[src/rtl/mult_pkg.sv]
// Shared definitions for the shift-add multiply-accumulate unit.
// Contents:
//   WIDTH_DEF - default operand width; the product is 2*WIDTH_DEF bits wide
//   state_e   - controller states (IDLE, RUN, DONE), 2-bit encoding
//   cnt_width - width of the step counter for a given operand width
package mult_pkg;

  localparam int WIDTH_DEF = 32;

  typedef enum logic [1:0] {
    ST_IDLE = 2'd0,
    ST_RUN  = 2'd1,
    ST_DONE = 2'd2
  } state_e;

  // One extra bit so the counter can hold WIDTH itself without wrapping.
  function automatic int cnt_width(input int width);
    return $clog2(width) + 1;
  endfunction

endpackage

[src/rtl/mult_if.sv]
// Request/result bundle for the multiply-accumulate unit.
// Signals:
//   start   - request; the unit samples it on a rising clock edge while idle
//   a, b, c - multiplicand, multiplier and addend (unsigned)
//   p       - result a*b+c, valid from done onward
//   busy    - high while the operation runs
//   done    - one-cycle pulse marking a fresh p
// Modports: master drives requests, slave is the arithmetic unit.
interface mult_if
  import mult_pkg::*;
#(
  parameter int WIDTH = WIDTH_DEF
);

  logic                 start;
  logic [WIDTH-1:0]     a;
  logic [WIDTH-1:0]     b;
  logic [WIDTH-1:0]     c;
  logic [2*WIDTH-1:0]   p;
  logic                 busy;
  logic                 done;

  modport master (output start, a, b, c, input p, busy, done);
  modport slave  (input start, a, b, c, output p, busy, done);

endinterface

[src/rtl/mult_step.sv]
// One combinational shift-add step of the multiplier.
// Ports:
//   acc, mcand, mplier             - current accumulator, shifted multiplicand, remaining multiplier bits
//   acc_nxt, mcand_nxt, mplier_nxt - values after consuming the multiplier LSB
module mult_step
  import mult_pkg::*;
#(
  parameter int WIDTH = WIDTH_DEF
) (
  input  logic [2*WIDTH-1:0] acc,
  input  logic [2*WIDTH-1:0] mcand,
  input  logic [WIDTH-1:0]   mplier,
  output logic [2*WIDTH-1:0] acc_nxt,
  output logic [2*WIDTH-1:0] mcand_nxt,
  output logic [WIDTH-1:0]   mplier_nxt
);

  // Add the multiplicand when the current multiplier bit is set, then advance both operands.
  always_comb begin
    acc_nxt    = acc;
    mcand_nxt  = mcand << 1;
    mplier_nxt = mplier >> 1;
    if (mplier[0]) begin
      acc_nxt = acc + mcand;
    end else begin
      acc_nxt = acc;
    end
  end

endmodule

[src/rtl/mult_accumulate.sv]
// Sequential unsigned multiplier computing p = a*b + c, one multiplier bit per clock.
// Rebuilds a dividend from (quotient, divisor, remainder), so it can cross-check divider results.
// Ports:
//   clock   - system clock, rising edge active
//   reset_n - asynchronous active-low reset; discards any operation in flight
//   bus     - mult_if slave: start/a/b/c in, p/busy/done out
// Timing: busy for WIDTH cycles after the accept edge, then done pulses for one cycle.
// The total latency is fixed, and there is no early exit on zero operands.
module mult_accumulate
  import mult_pkg::*;
#(
  parameter int WIDTH = WIDTH_DEF
) (
  input  logic   clock,
  input  logic   reset_n,
  mult_if.slave  bus
);

  localparam int             CW   = cnt_width(WIDTH);
  localparam logic [CW-1:0]  LAST = CW'(WIDTH - 1);

  state_e               state_r;
  state_e               state_nxt_s;
  logic                 accept_s;
  logic                 last_s;

  logic [2*WIDTH-1:0]   mcand_r;
  logic [WIDTH-1:0]     mplier_r;
  logic [2*WIDTH-1:0]   acc_r;
  logic [CW-1:0]        cnt_r;
  logic [2*WIDTH-1:0]   p_r;
  logic                 busy_r;
  logic                 done_r;

  logic [2*WIDTH-1:0]   acc_step_s;
  logic [2*WIDTH-1:0]   mcand_step_s;
  logic [WIDTH-1:0]     mplier_step_s;

  mult_step #(.WIDTH(WIDTH)) u_step (
    .acc        (acc_r),
    .mcand      (mcand_r),
    .mplier     (mplier_r),
    .acc_nxt    (acc_step_s),
    .mcand_nxt  (mcand_step_s),
    .mplier_nxt (mplier_step_s)
  );

  // Next-state logic: start is level-sensitive in IDLE and ignored elsewhere.
  always_comb begin
    state_nxt_s = state_r;
    accept_s    = 1'b0;
    last_s      = 1'b0;
    case (state_r)
      ST_IDLE: begin
        if (bus.start) begin
          state_nxt_s = ST_RUN;
          accept_s    = 1'b1;
        end else begin
          state_nxt_s = ST_IDLE;
        end
      end
      ST_RUN: begin
        if (cnt_r == LAST) begin
          state_nxt_s = ST_DONE;
          last_s      = 1'b1;
        end else begin
          state_nxt_s = ST_RUN;
        end
      end
      ST_DONE: begin
        state_nxt_s = ST_IDLE;
      end
      default: begin
        state_nxt_s = ST_IDLE;
      end
    endcase
  end

  // State register.
  always_ff @(posedge clock or negedge reset_n) begin
    if (!reset_n) begin
      state_r <= ST_IDLE;
    end else begin
      state_r <= state_nxt_s;
    end
  end

  // Operand capture, shift-add iteration and registered result/status outputs.
  always_ff @(posedge clock or negedge reset_n) begin
    if (!reset_n) begin
      mcand_r  <= {(2*WIDTH){1'b0}};
      mplier_r <= {WIDTH{1'b0}};
      acc_r    <= {(2*WIDTH){1'b0}};
      cnt_r    <= {CW{1'b0}};
      p_r      <= {(2*WIDTH){1'b0}};
      busy_r   <= 1'b0;
      done_r   <= 1'b0;
    end else if (accept_s) begin
      mcand_r  <= {{WIDTH{1'b0}}, bus.a};
      mplier_r <= bus.b;
      acc_r    <= {{WIDTH{1'b0}}, bus.c};
      cnt_r    <= {CW{1'b0}};
      busy_r   <= 1'b1;
      done_r   <= 1'b0;
    end else if (state_r == ST_RUN) begin
      acc_r    <= acc_step_s;
      mcand_r  <= mcand_step_s;
      mplier_r <= mplier_step_s;
      cnt_r    <= cnt_r + CW'(1);
      if (last_s) begin
        // The final step's sum goes straight to p; acc_r is not needed afterwards.
        p_r    <= acc_step_s;
        done_r <= 1'b1;
        busy_r <= 1'b0;
      end else begin
        done_r <= 1'b0;
        busy_r <= 1'b1;
      end
    end else begin
      busy_r <= 1'b0;
      done_r <= 1'b0;
    end
  end

  assign bus.p    = p_r;
  assign bus.busy = busy_r;
  assign bus.done = done_r;

endmodule

[src/flat_wrapper.sv]
// flat-port wrapper written by rule: the top's interface ports become plain ports
module mult_accumulate_flat import mult_pkg::*;
#(
  parameter int WIDTH = WIDTH_DEF
)
  (clock, reset_n, bus_start, bus_a, bus_b, bus_c, bus_p, bus_busy, bus_done);
  mult_if #(.WIDTH(WIDTH)) bus_i ();
  input  logic clock;
  input  logic reset_n;
  input wire logic [$bits(bus_i.start)-1:0] bus_start;
  input wire logic [$bits(bus_i.a)-1:0] bus_a;
  input wire logic [$bits(bus_i.b)-1:0] bus_b;
  input wire logic [$bits(bus_i.c)-1:0] bus_c;
  output wire logic [$bits(bus_i.p)-1:0] bus_p;
  output wire logic [$bits(bus_i.busy)-1:0] bus_busy;
  output wire logic [$bits(bus_i.done)-1:0] bus_done;
  assign bus_i.start = bus_start;
  assign bus_i.a = bus_a;
  assign bus_i.b = bus_b;
  assign bus_i.c = bus_c;
  assign bus_p = bus_i.p;
  assign bus_busy = bus_i.busy;
  assign bus_done = bus_i.done;
  mult_accumulate #(.WIDTH(WIDTH)) u_core (.clock(clock), .reset_n(reset_n), .bus(bus_i));
endmodule
[config.mk]
export PLATFORM = ihp-sg13g2
export DESIGN_NAME = mult_accumulate_flat
export DESIGN_NICKNAME = d
export VERILOG_FILES = /design/src/rtl/mult_pkg.sv /design/src/rtl/mult_if.sv /design/src/rtl/mult_step.sv /design/src/rtl/mult_accumulate.sv /design/src/flat_wrapper.sv
export SDC_FILE = /design/constraint.sdc
export NUM_CORES = 1
export LEC_CHECK = 0
export BUFFER_PORTS_ARGS = -buffer_cell sg13g2_buf_2
export CAP_MARGIN = 30
export CELL_PAD_IN_SITES_DETAIL_PLACEMENT = 1
export CELL_PAD_IN_SITES_GLOBAL_PLACEMENT = 2
export CORE_ASPECT_RATIO = 1.25
export CORE_UTILIZATION = 42
export DETAILED_ROUTE_END_ITERATION = 8
export GPL_ROUTABILITY_DRIVEN = 0
export PLACE_DENSITY_LB_ADDON = 0.2
export SETUP_SLACK_MARGIN = 0.2
export SLEW_MARGIN = 10
export SYNTH_ARGS = -nofsm -noshare
export SYNTH_HDL_FRONTEND = slang
export SYNTH_SLANG_ARGS = --single-unit
[constraint.sdc]
create_clock -name clock -period 3.8 [get_ports clock]
set_input_delay 0.19 -clock clock [delete_from_list [all_inputs] [get_ports clock]]
set_output_delay 0.19 -clock clock [all_outputs]
set_load 0.01 [all_outputs]
==> results of run 1 <==
==> cells in the final DEF, fill, tap and decap left out, drive strengths merged <==
master / netlist / routed
buf: 233 / 386
o21ai: 264 / 264
nand2: 255 / 255
dfrbpq: 232 / 232
a22oi: 120 / 120
nor2: 91 / 91
a21oi: 91 / 91
inv: 79 / 79
xnor2: 78 / 78
xor2: 72 / 72
nor3: 47 / 47
a21o: 46 / 46
nand3: 40 / 40
nand2b: 26 / 26
and2: 24 / 24
or2: 22 / 22
a221oi: 18 / 18
nand3b: 14 / 14
nor2b: 13 / 13
nand4: 12 / 12
nor4: 12 / 12
or3: 7 / 7
and3: 6 / 6
or4: 4 / 4
and4: 2 / 2
mux2: 1 / 1
==> cell type report <==
class | count | area (um^2) | share of cell area, %
flip-flops and latches | 232 | 11400 | 39.6
clock buffers | 41 | 1660 | 5.80
multi-input cells | 1265 | 12400 | 43.3
repair buffers | 345 | 2800 | 9.78
inverters | 79 | 430 | 1.50
==> through the flow <==
stage | util, % | cells | hold slack (ps) | total power [mW] | area, um^2
floorplan | - | 1809 | 263 | 8.11 | 26100
global placement | 43.9 | 1921 | 271 | 8.97 | 27000
detailed placement | 43.9 | 1921 | 276 | 9.08 | 27000
CTS | 46.6 | 1962 | 61.1 | 11.2 | 28700
global route | 46.6 | 1962 | 41.7 | 11.9 | 28700
finish | 46.6 | 1962 | 94.7 | 11.2 | 28700
==> metal layers <==
layer | part of all wire (%) | GRT usage [%]
Metal2 | 57 | 25.3
Metal5 | 0.0084 | 0
Metal3 | 40 | 13.9
Metal4 | 2.3 | 0.0630
==> synth_stat cells (25+ instances only) <==
| cell | instances |
|---|---|
| nor3_1 | 46 |
| buf_2 | 27 |
| a21oi_1 | 85 |
| xnor2_1 | 78 |
| dfrbpq_1 | 232 |
| a21o_1 | 46 |
| o21ai_1 | 264 |
| nand3_1 | 40 |
| buf_1 | 188 |
| xor2_1 | 72 |
| a22oi_1 | 120 |
| nor2_1 | 89 |
| inv_1 | 79 |
| nand2_1 | 255 |
| nand2b_1 | 25 |
==> power by group <==
part           switching [mW]  total, mW  internal [mW]
Combinational            2.08       3.61           1.53
Clock                   0.748       2.14           1.39
Sequential              0.726       5.44           4.71
==> how the worst max path moves through the flow <==
stage	cells past startpoint	end	slack, ps	start
finish	14	u_core.acc_r[60]$_DFFE_PN0P_	920	u_core.mcand_r[0]$_DFFE_PN0P_
global route	15	u_core.bus.p[24]$_DFFE_PN0P_	680	u_core.mcand_r[0]$_DFFE_PN0P_
CTS	14	u_core.acc_r[60]$_DFFE_PN0P_	900	u_core.mcand_r[0]$_DFFE_PN0P_
detailed placement	14	u_core.acc_r[60]$_DFFE_PN0P_	920	u_core.mcand_r[0]$_DFFE_PN0P_
global placement	15	u_core.acc_r[59]$_DFFE_PN0P_	1000	u_core.mcand_r[0]$_DFFE_PN0P_
floorplan	18	u_core.acc_r[32]$_DFFE_PN0P_	1420	u_core.mcand_r[11]$_DFFE_PN0P_
==> cell families after synthesis <==
kind of cell	after synthesis	synth area share (%)
buf+inv	312	8.95
xor+xnor	150	8.34
simple gates	575	18.4
compound gates	539	20.7
flops	232	43.5
mux	1	0.0695
==> state kept, by name, indices dropped and copies added (netlist names) <==
| name | flops |
|---|---|
| u_core.mcand_r | 64 |
| u_core.mplier_r | 32 |
| u_core.acc_r | 64 |
| u_core.bus.done | 1 |
| u_core.state_r | 1 |
| u_core.bus.p | 64 |
| u_core.cnt_r | 6 |
==> worst register-to-register path: stages, from the launching register on <==
cell,delay [ps]
dfrbpq_1,230
a21oi_2,90
o21ai_1,110
a221oi_1,330
nor4_2,110
nor4_2,220
a221oi_1,230
or3_1,270
a21o_1,210
a221oi_1,310
a21oi_2,80
o21ai_1,150
nand3b_1,160
mux2_1,150
o21ai_1,80
==> results.md, run 1 <==
Run status:
- The run finished with clean final reports.

Timing:
- The final critical path time including I/O delays and setup is 2880 ps.
- The hold violation total from the final report is 0.
- The max-fanout violation count is 0.
- The normalized max-slew margin is 81.0%.
- The clock tree skew after final layout is 12.3 ps.
- Setup violations remaining at the end of the flow were counted as 0.
- The transition at the pin with the smallest max-transition slack is 477 ps.
- Once routing completed, OpenROAD measured the worst setup slack at 922 ps.
- The fraction of the cycle the final worst path needs is 75.7%.
- The final number of max-transition violations was 0.
- For this run, the top clock speed supported by timing is 347 MHz.
- The sum of negative setup slack is 0 ps.
- Setup repair after global routing left no endpoint under its margin.

Clock tree:
- Clock tree synthesis found a total of 232 sinks.
- The number of CTS-inserted buffers is 38.
- In this run the deepest clock path goes through 3 buffers.
- Clock tree synthesis selected as its root buffer the cell buf_8.
- The clock latency at the later pin of the worst-skew pair is 300 ps.
- The H-tree depth reported by CTS is 3.
- After clock tree synthesis, the clock-pin slew on the worst setup and hold paths is 30 ps.
- Gates resized during post-CTS repair numbered 0.
- The number of setup buffers added after CTS is 0.
- The cts-stage hold buffer count is 0.
- The CTS tree is built.

Routing:
- The average routed wire per standard cell is 30.5 um.
- For this block, the initial DRC count from the detailed router was 648.
- Wire segments on Metal3 add up to 24.2 mm in the final route.
- The remaining number of nets flagged by the antenna check after routing is 0.
- The via density per instance is 6.53.
- For this block, wires on Metal2 add up to 34.3 mm.
- The Metal4 layer wire length in the routed design is 1.37 mm.
- Detailed routing inserted a total of 12813 vias.
- For this run, the detailed router's first-pass iteration total came to 5.
- After detailed routing, the number of remaining DRC violations is 0.
- The routed wire length is 59.9 mm.

Critical path:
- The startpoint-to-endpoint class of the critical path is reg -> reg.
- The worst setup path is captured at a flip-flop.
- The largest stage delay on the critical path is 330 ps.
- Traced cell by cell, the critical path runs through a21oi_2 -> o21ai_1 -> a221oi_1 -> nor4_2 -> nor4_2 -> a221oi_1 -> or3_1 -> a21o_1 -> a221oi_1 -> a21oi_2 -> o21ai_1 -> nand3b_1 -> mux2_1 -> o21ai_1.
- Data arrives at the worst endpoint at 3040 ps.
- The slowest stage of the critical path belongs to the cell a221oi_1.
- The data required time at the worst endpoint is 3960 ps.
- The worst-path maximum fanout is 7.
- The largest delay contributor family on the critical path is compound AO/OA/AOI/OAI gates.
- The number of cell instances on the worst register-to-register path is 14.
- The setup slack of the worst register-to-register path is 920 ps.
- Together, buffers and inverters on the worst path number 0.
- The start of the worst register-to-register path is u_core.mcand_r[0]$_DFFE_PN0P_.
- In this run the critical register-to-register path is captured at u_core.acc_r[60]$_DFFE_PN0P_.
- The sort of element at the start of the critical path is a flip-flop.

Placed design:
- The worst slack at placement is 915 ps.
- The number of port buffers is 164.
- Detailed placement ended at an HPWL of 47.3 mm.

Min path:
- For hold timing, the worst endpoint is u_core.acc_r[11]$_DFFE_PN0P_.
- The origin of the worst min-delay path is bus_c[11].
- The worst hold path was traced through 3 stages.
- In this run the worst hold path is classified as in -> reg.

Floorplanning:
- The die is 314 um tall.
- Row generation in the floorplan step produced 73 rows.
- Tap insertion was completed with 0 tapcells.
- Pin placement for this block handled 165 I/O pins.
- The floorplan step defined a die boundary enclosing 80900 um^2.
- The core area is 61500 um^2.
- The die is 258 um wide.
- The initial cell density of the core is 42.5%.

Synth:
- The post-synthesis cell count is 1809.
- Sequential elements use 43.5% of the synthesized area.
- The net count after synthesis is 1908.
- After synthesis the netlist holds a flip-flop and latch count of 232.
- The post-synthesis instance area is 26100 um^2.
- The share of Yosys cell area claimed by the top area cell type is 43.5%.
- The average cell area after synthesis is 14.4 um^2.
- For this run, the number of Yosys warnings is 1.
- The most used flip-flop cell after synthesis is dfrbpq_1.
- The number of different library cells used by synthesis comes to 34.
- In the post-synthesis netlist, the biggest area contributors are dfrbpq_1, o21ai_1, nand2_1, buf_1, a22oi_1.
- The synthesized design spends more area on one cell type than any other, namely dfrbpq_1.

Power:
- The worst-case vdd ir drop is 8.71 mV.
- For this design the static power due to leakage is 2030 nW.
- The power per standard cell area is 390 nW/um^2.

Layout:
- The antenna diode count is 0.
- The number of nets in the layout is 2060.
- From synthesis to final layout, the design area changed by 9.81%.
- The share of layout cells above drive strength 1 is 11.1%.
- The number of inserted filler cells in the final layout is 4274.

Global routing:
- The via count of the first global-routing pass is 13217.
- The total global routing track utilization is 9.57%.
- The total overflow left after global routing is 0.
- The initial antenna violation count is 0.
- The first global-routing pass estimated 92.3 mm of wire.
- Entering global routing, the biggest net connects 9 pins.

Flow run:
- The tool flagged a number of max-cap violations equal to 0.
Power figures use the tool's default switching activity.
==> run 2, diff against run 1 <==
- CORE_UTILIZATION: 42 -> 35
- clock period: 3.8 -> 2.6 ns (I/O delays scaled with it)
==> run 2 against run 1 <==
Against the previous run:
- worst hold slack worse by 31 ps
- sequential cell count unchanged
- sequential power up 44%
- setup slack worse by 810 ps
- final area up 5.2%
==> results.md, run 2 (synthesized netlist as in run 1, its figures left out) <==
Run status:
- The run finished with clean final reports.

Min path:
- The path type of the worst min-delay path is in -> reg.

Floorplanning:
- The core area was 73700 um^2 (+20%).
- The initial cell density of the core came to 35.4% (-7.1 points).
- The full die area is 95100 um^2 (+17%).
- The number of tap instances is 0 (unchanged).
- The die height is 340 um (+8.5%).
- The floorplan die width is 279 um (+8.2%).
- The total number of placement rows is 80 (+9.6%).
- The number of top-level pins came to 165 (unchanged).

Global routing:
- The first-pass GRT wire length is 98.5 mm (+6.7%).
- The initial antenna violation count came to 0 (unchanged).
- The pin count of the biggest net entering global routing is 9 (unchanged).
- The total global routing track utilization is 8.77% (-0.80 points).
- The via count of the first global-routing pass is 13842 (+4.7%).
- The total congestion overflow came to 0 (unchanged).

Routing:
- The remaining number of nets flagged by the antenna check after routing was 0 (unchanged).
- The routed wire length is 64.8 mm (+8.2%).
- The via density per instance is 6.36 (-2.6%).
- The iteration-0 DRC count of the detailed router came to 699 (+7.9%).
- The first-pass iteration count of the detailed router is 4 (-1).
- The vias after detailed routing came to 13195 (+3.0%).
- The remaining design rule violation count was 0 (unchanged).
- The average routed wire per standard cell was 31.2 um (+2.3%).

Timing:
- The transition at the pin with the smallest max-transition slack is 610 ps (+133 ps).
- The final number of max-transition violations is 0 (unchanged).
- Setup repair after global routing could not meet its margin everywhere.
- The final worst setup slack is 113 ps (-809 ps).
- The max-fanout violation count is 0 (unchanged).
- The final setup violation count came to 0 (unchanged).
- The maximum clock rate is 402 MHz (+16%).
- The final critical path time including I/O delays and setup was 2490 ps (-391 ps).
- The clock tree skew after final layout came to 9.58 ps (-2.71 ps).
- The fraction of the cycle the final worst path needs is 95.7% (+20 points).
- The hold violation total from the final report is 0 (unchanged).
- The sum of negative setup slack came to 0 ps (unchanged).
- The normalized max-slew margin is 75.7% (-5.3 points).

Placed design:
- The number of placed instances with taps included is 1979 (+3.0%).
- The detailed-placement wirelength estimate was 50.5 mm (+6.8%).
- The number of port buffers was 164 (unchanged).
- The worst slack at placement was -31.6 ps (-947 ps).

Layout:
- The number of standard cells in the final layout excluding fillers was 2075 (+5.8%).
- The antenna diode count came to 0 (unchanged).
- The library cell used most frequently in the layout, excluding fill and tap cells, is o21ai_1.
- The area overhead of the layout relative to synthesis is 15.5%.
- The top cell types in the final layout, fill and taps aside, are o21ai_1, buf_1, nand2_1.
- The share of layout cells above drive strength 1 came to 16.3% (+5.2 points).
- The number of nets in the layout is 2173 (+5.5%).

Critical path:
- The setup path with the least slack is of type reg -> reg.
- The worst-path maximum fanout is 5 (-2).
- The element type at the critical path end is a flip-flop.
- The sort of element at the start of the critical path is a flip-flop.
- The cell seen most often among critical-path stages is buf_2.
- The data required time at the worst endpoint came to 2750 ps (-1210 ps).
- The critical path data arrival time is 2640 ps (-400 ps).
- The critical path's slowest cell is or4_1.
- Traced cell by cell, the critical path runs through xnor2_1 -> or4_1 -> or4_1 -> nor4_2 -> nor4_2 -> a221oi_1 -> buf_2 -> or3_1 -> a21o_2 -> a221oi_1 -> buf_2 -> nand2b_2 -> buf_2 -> buf_2 -> nand3b_1 -> a21o_1 -> a21o_1.
- The largest stage delay on the critical path is 220 ps (-110 ps).

Clock tree:
- The CTS clock-pin slew for the worst setup and hold paths is 20 ps (about the same).
- The cts-stage hold buffer count is 0 (unchanged).
- The buffer depth of the longest clock path is 3 (unchanged).
- The number of CTS-inserted buffers is 38 (unchanged).
- The H-tree depth reported by CTS is 3 (unchanged).
- Clock tree synthesis selected as its root buffer the cell buf_16.
- The CTS tree is built.
- The clock latency at the later pin of the worst-skew pair is 270 ps (-30 ps).
- The total number of clock tree sinks came to 232 (unchanged).

Power:
- The power after layout is 17.3 mW (+55%).
- The power per standard cell area is 574 nW/um^2 (+47%).
- The static power due to leakage is 2710 nW (+33%).
- The worst-case vdd ir drop is 8.17 mV (-6.2%).

Flow run:
- The max-cap check violation count is 0 (unchanged).
[run 2: cell types whose count changed in the layout (fill, tap and decap cells not counted), moves of 11 or more]
cell | previous run | this run
buf_2 | 165 | 209
buf_1 | 180 | 241
a21oi_1 | 85 | 73
nand2_2 | 0 | 22
nor2_2 | 2 | 13
a21oi_2 | 6 | 18
nand2_1 | 255 | 233
nor2_1 | 89 | 78
[run 2: routing by layer]
layer | vias up | track usage, % | wire, um
Metal2 | 6230 | 23.2 | 37600
Metal3 | 144 | 12.8 | 26200
Metal1 | 6821 | - | -
Metal5 | - | 0 | 0
Metal4 | 0 | 0.0845 | 993
[run 2: worst max-delay path: cells and delay by family, from the launching register on]
kind            cells  cell delay (ps)
buf+inv             4              380
compound gates      5              700
flops               1              210
simple gates        7              970
xor+xnor            1              110
[run 2: path summary, 6_finish.rpt]
kind | startpoint | endpoint | slack (ps) | cells after the start
hold / removal | bus_a[0] | u_core.mcand_r[0]$_DFFE_PN0P_ | 60 | 3
max in group asynchronous | reset_n | u_core.bus.p[1]$_DFFE_PN0P_ | 1580 | 4
min in group asynchronous | reset_n | u_core.mplier_r[1]$_DFFE_PN0P_ | 180 | 1
setup / recovery | u_core.mcand_r[8]$_DFFE_PN0P_ | u_core.acc_r[58]$_DFFE_PN0P_ | 110 | 17
hold reg to reg | u_core.bus.p[32]$_DFFE_PN0P_ | u_core.bus.p[32]$_DFFE_PN0P_ | 280 | 2
setup reg to reg | u_core.mcand_r[8]$_DFFE_PN0P_ | u_core.acc_r[58]$_DFFE_PN0P_ | 110 | 17
[run 2: stage by stage]
stage,utilization (%),hold slack (ps),instance area [um^2]
2_1_floorplan,-,227,26100
6_report,40.9,63.6,30200
5_1_grt,40.9,40.1,30200
3_5_place_dp,37.3,276,27500
3_3_place_gp,37.3,270,27500
4_1_cts,40.2,19.1,29700
[run 2: power by group]
group / internal, mW / switching (mW)
registers: 6.90 / 0.964
clock network: 2.29 / 1.16
logic: 2.57 / 3.41
total: 11.8 / 5.54
[run 2: what timing repair did]
action / in CTS / in global routing
setup buffers: 27 / 28
pin swaps: 29 / 74
setup endpoints to repair: 48 / 84
resized for setup: 23 / 66
gates cloned: 0 / 0
[run 2: layout make-up]
| cell class | count | area [um^2] |
|---|---|---|
| timing repair buffer | 458 | 3790 |
| inverter | 79 | 432 |
| fill | 5261 | 43600 |
| clock buffer | 41 | 1860 |
| sequential | 232 | 11400 |
| multi-input combinational | 1265 | 12700 |
==> run 3, diff against run 2 <==
- CORE_ASPECT_RATIO: 1.25 -> 1.5
==> run 3 against run 2 <==
Against the previous run:
- via count rose by 1.3%
- worst hold slack got worse by 15 ps
- register-to-register slack got worse by 40 ps
- die area rose by 0.29%
- sequential power barely moved
- first-iteration DRC count fell by 7.4%
- fmax fell by 1.6%
- combinational power rose by 3.7%
- final area rose by 0.81%
- critical path depth rose by 7
- routed wire length rose by 2.6%
- clock skew fell by 1.9 ps
- critical path type unchanged
- highest routed layer unchanged
==> results.md, run 3 (synthesized netlist as in run 1, its figures left out) <==
Clock tree:
- TritonCTS built the clock tree.
- The total number of clock tree sinks was 232 (unchanged).
- The buffer depth of the longest clock path is 3 (unchanged).
- The CTS clock-pin slew for the worst setup and hold paths is 20 ps (about the same).
- The root buffer cell is buf_16.
- The H-tree depth reported by CTS is 3 (unchanged).
- The number of CTS-inserted buffers is 38 (unchanged).
- The clock latency at the later pin of the worst-skew pair is 270 ps (about the same).

Min path:
- The startpoint identified for the worst hold timing path is bus_b[31].
- The path type of the worst min-delay path is in -> reg.

Global routing:
- The pin count of the biggest net entering global routing is 9 (unchanged).
- The total global routing track utilization is 8.93% (+0.16 points).
- The via count of the first global-routing pass is 13864 (+0.16%).
- The total congestion overflow was 0 (unchanged).
- The first-pass GRT wire length is 99.4 mm (+0.99%).
- The initial antenna violation count was 0 (unchanged).

Layout:
- The number of standard cells in the final layout excluding fillers is 2113 (+1.8%).
- Leaving out fill and tap cells, the most frequent cell in the layout is buf_1.
- The area overhead of the layout relative to synthesis is 16.5%.
- The share of layout cells above drive strength 1 came to 15.1% (-1.1 points).
- The library cells used most frequently in the layout, excluding fill and tap cells, are buf_1, o21ai_1, nand2_1.
- The antenna diode count is 0 (unchanged).
- The number of nets in the layout came to 2211 (+1.7%).
- The final non-filler cell area came to 30400 um^2 (+0.81%).

Routing:
- The remaining design rule violation count was 0 (unchanged).
- The first-pass iteration count of the detailed router is 5 (+1).
- The vias after detailed routing is 13365 (+1.3%).
- The routed wire length is 66.5 mm (+2.6%).
- The average routed wire per standard cell is 31.5 um (+0.79%).
- The via density per instance is 6.33 (-0.53%).
- The remaining number of nets flagged by the antenna check after routing is 0 (unchanged).
- The iteration-0 DRC count of the detailed router is 647 (-7.4%).

Timing:
- The max-fanout violation count was 0 (unchanged).
- The hold violation total from the final report was 0 (unchanged).
- The clock tree skew after final layout is 7.70 ps (-1.88 ps).
- The normalized max-slew margin was 75.4% (-0.24 points).
- The final critical path time including I/O delays and setup is 2530 ps (+40.4 ps).
- The fraction of the cycle the final worst path needs came to 97.2% (+1.6 points).
- The maximum clock rate is 396 MHz (-1.6%).
- Setup repair after global routing could not meet its margin everywhere.
- The final setup violation count was 0 (unchanged).
- The transition at the pin with the smallest max-transition slack is 616 ps (+6.13 ps).
- The final number of max-transition violations is 0 (unchanged).

Power:
- The power per standard cell area was 575 nW/um^2 (+0.20%).
- The power share of the sequential group was 44.8% (-0.6 points).
- The switching power summed over all nets was 5.61 mW (+1.4%).
- The internal portion of total power is 11.9 mW (+0.84%).
- The relative contribution of combinational cells to total power is 35.5% (+0.9 points).
- The net switching share of the total power is 32.1% (+0.11 points).
- The relative contribution of the clock network to total power came to 19.7% (-0.3 points).
- The static power due to leakage is 2710 nW (+0.29%).
- The power after layout came to 17.5 mW (+1.0%).
- The worst-case vdd ir drop is 9.23 mV (+13%).

Critical path:
- The worst-path maximum fanout is 3 (-2).
- The largest stage delay on the critical path was 200 ps (-20 ps).
- The critical path's slowest cell is dfrbpq_2.
- The start of the worst register-to-register path is u_core.mcand_r[0]$_DFFE_PN0P_.
- The data required time at the worst endpoint came to 2730 ps (-20 ps).
- The sort of element at the start of the critical path is a flip-flop.
- The worst setup path startpoint is u_core.mcand_r[0]$_DFFE_PN0P_.
- The element type at the critical path end is a flip-flop.
- The critical path data arrival time is 2660 ps (+20 ps).
- Traced cell by cell, the critical path runs through a21oi_2 -> o21ai_1 -> a221oi_1 -> buf_2 -> buf_1 -> buf_8 -> nor3_2 -> nor3_2 -> o21ai_1 -> buf_1 -> buf_1 -> buf_1 -> buf_1 -> buf_1 -> buf_1 -> buf_1 -> buf_1 -> buf_1 -> buf_1 -> or2_1 -> and3_2 -> nand3_1 -> o21ai_1 -> a22oi_1.
- The cell seen most often among critical-path stages is buf_1.
- The critical path in this run is classified as reg -> reg.

Floorplanning:
- The number of top-level pins is 165 (unchanged).
- The die height was 369 um (+8.6%).
- The floorplan die width came to 258 um (-7.6%).
- The core area was 74100 um^2 (+0.47%).
- The initial cell density of the core was 35.2% (-0.17 points).
- The total number of placement rows was 88 (+10%).
- The full die area is 95300 um^2 (+0.29%).
- The number of tap instances is 0 (unchanged).

Placed design:
- The number of placed instances with taps included came to 1991 (+0.61%).
- The number of port buffers was 164 (unchanged).
- The placed instance area is 27500 um^2 (+0.13%).
- The detailed-placement wirelength estimate is 52.0 mm (+2.9%).

Flow run:
- The max-cap check violation count came to 0 (unchanged).

Run status:
- The run finished with clean final reports.
[run 3: cell types whose count changed in the layout (fill, tap and decap cells not counted), moves of 3 or more]
cell	before	now
a21oi_1	73	70
a21oi_2	18	21
buf_1	241	300
buf_2	209	189
buf_4	5	1
buf_8	3	6
dfrbpq_1	225	222
dfrbpq_2	7	10
nand2_1	233	237
nand2_2	22	18
[run 3: what timing repair did]
item                                    4_1_cts  5_1_grt
gates resized for setup                      28       67
pin swaps                                    22       63
endpoints found under the setup margin       42       75
setup buffers                                16       65
hold buffers                                  0        0
[run 3: layout make-up]
type	instances	area (um^2)
clock buffers	41	1860
repair buffers	496	4050
flip-flops and latches	232	11400
multi-input cells	1265	12700
fillers	5284	43700
inverters	79	430
[run 3: through the flow]
step / setup TNS, ps / setup WS (ps) / hold WS (ps) / util (%)
global route: -580 / -110 / 3.33 / 41.0
detailed placement: 0 / 21.0 / 275 / 37.2
floorplan: 0 / 222 / 227 / -
global placement: 0 / 58.2 / 271 / 37.2
CTS: 0 / 104 / 3.89 / 40.0
finish: 0 / 72.6 / 48.1 / 41.0
[run 3: critical path, delay by kind of cell (launching register included)]
family          cells  cell delay, ps
simple gates        5             560
flops               1             200
buf+inv            13             980
compound gates      6             640
[run 3: power groups by stage]
| stage | logic (mW) | clock network [mW] | registers [mW] |
|---|---|---|---|
| after global placement | 5.62 | 0 | 7.82 |
| after CTS | 5.85 | 3.48 | 7.83 |
| after floorplan | 4.60 | 0 | 7.25 |
| final | 6.20 | 3.44 | 7.83 |
| after detailed placement | 5.73 | 0 | 7.86 |
| after global routing | 6.89 | 3.61 | 7.99 |
[run 3: layer usage]
layer / vias to the layer above / wire (um) / global-route usage [%]
Metal1: 6906 / - / -
Metal2: 6318 / 37600 / 22.9
Metal3: 141 / 28100 / 13.6
Metal4: 0 / 805 / 0
Metal5: - / 0 / 0
[run 3: path summary, 6_finish.rpt]
kind | endpoint | slack, ps | cells past startpoint
min | u_core.mplier_r[31]$_DFFE_PN0P_ | 50 | 3
max in group asynchronous | u_core.bus.p[54]$_DFFE_PN0P_ | 1620 | 4
max reg2reg | u_core.acc_r[7]$_DFFE_PN0P_ | 70 | 24
max | u_core.acc_r[7]$_DFFE_PN0P_ | 70 | 24
min in group asynchronous | u_core.mplier_r[8]$_DFFE_PN0P_ | 310 | 2
min reg2reg | u_core.bus.p[26]$_DFFE_PN0P_ | 280 | 2
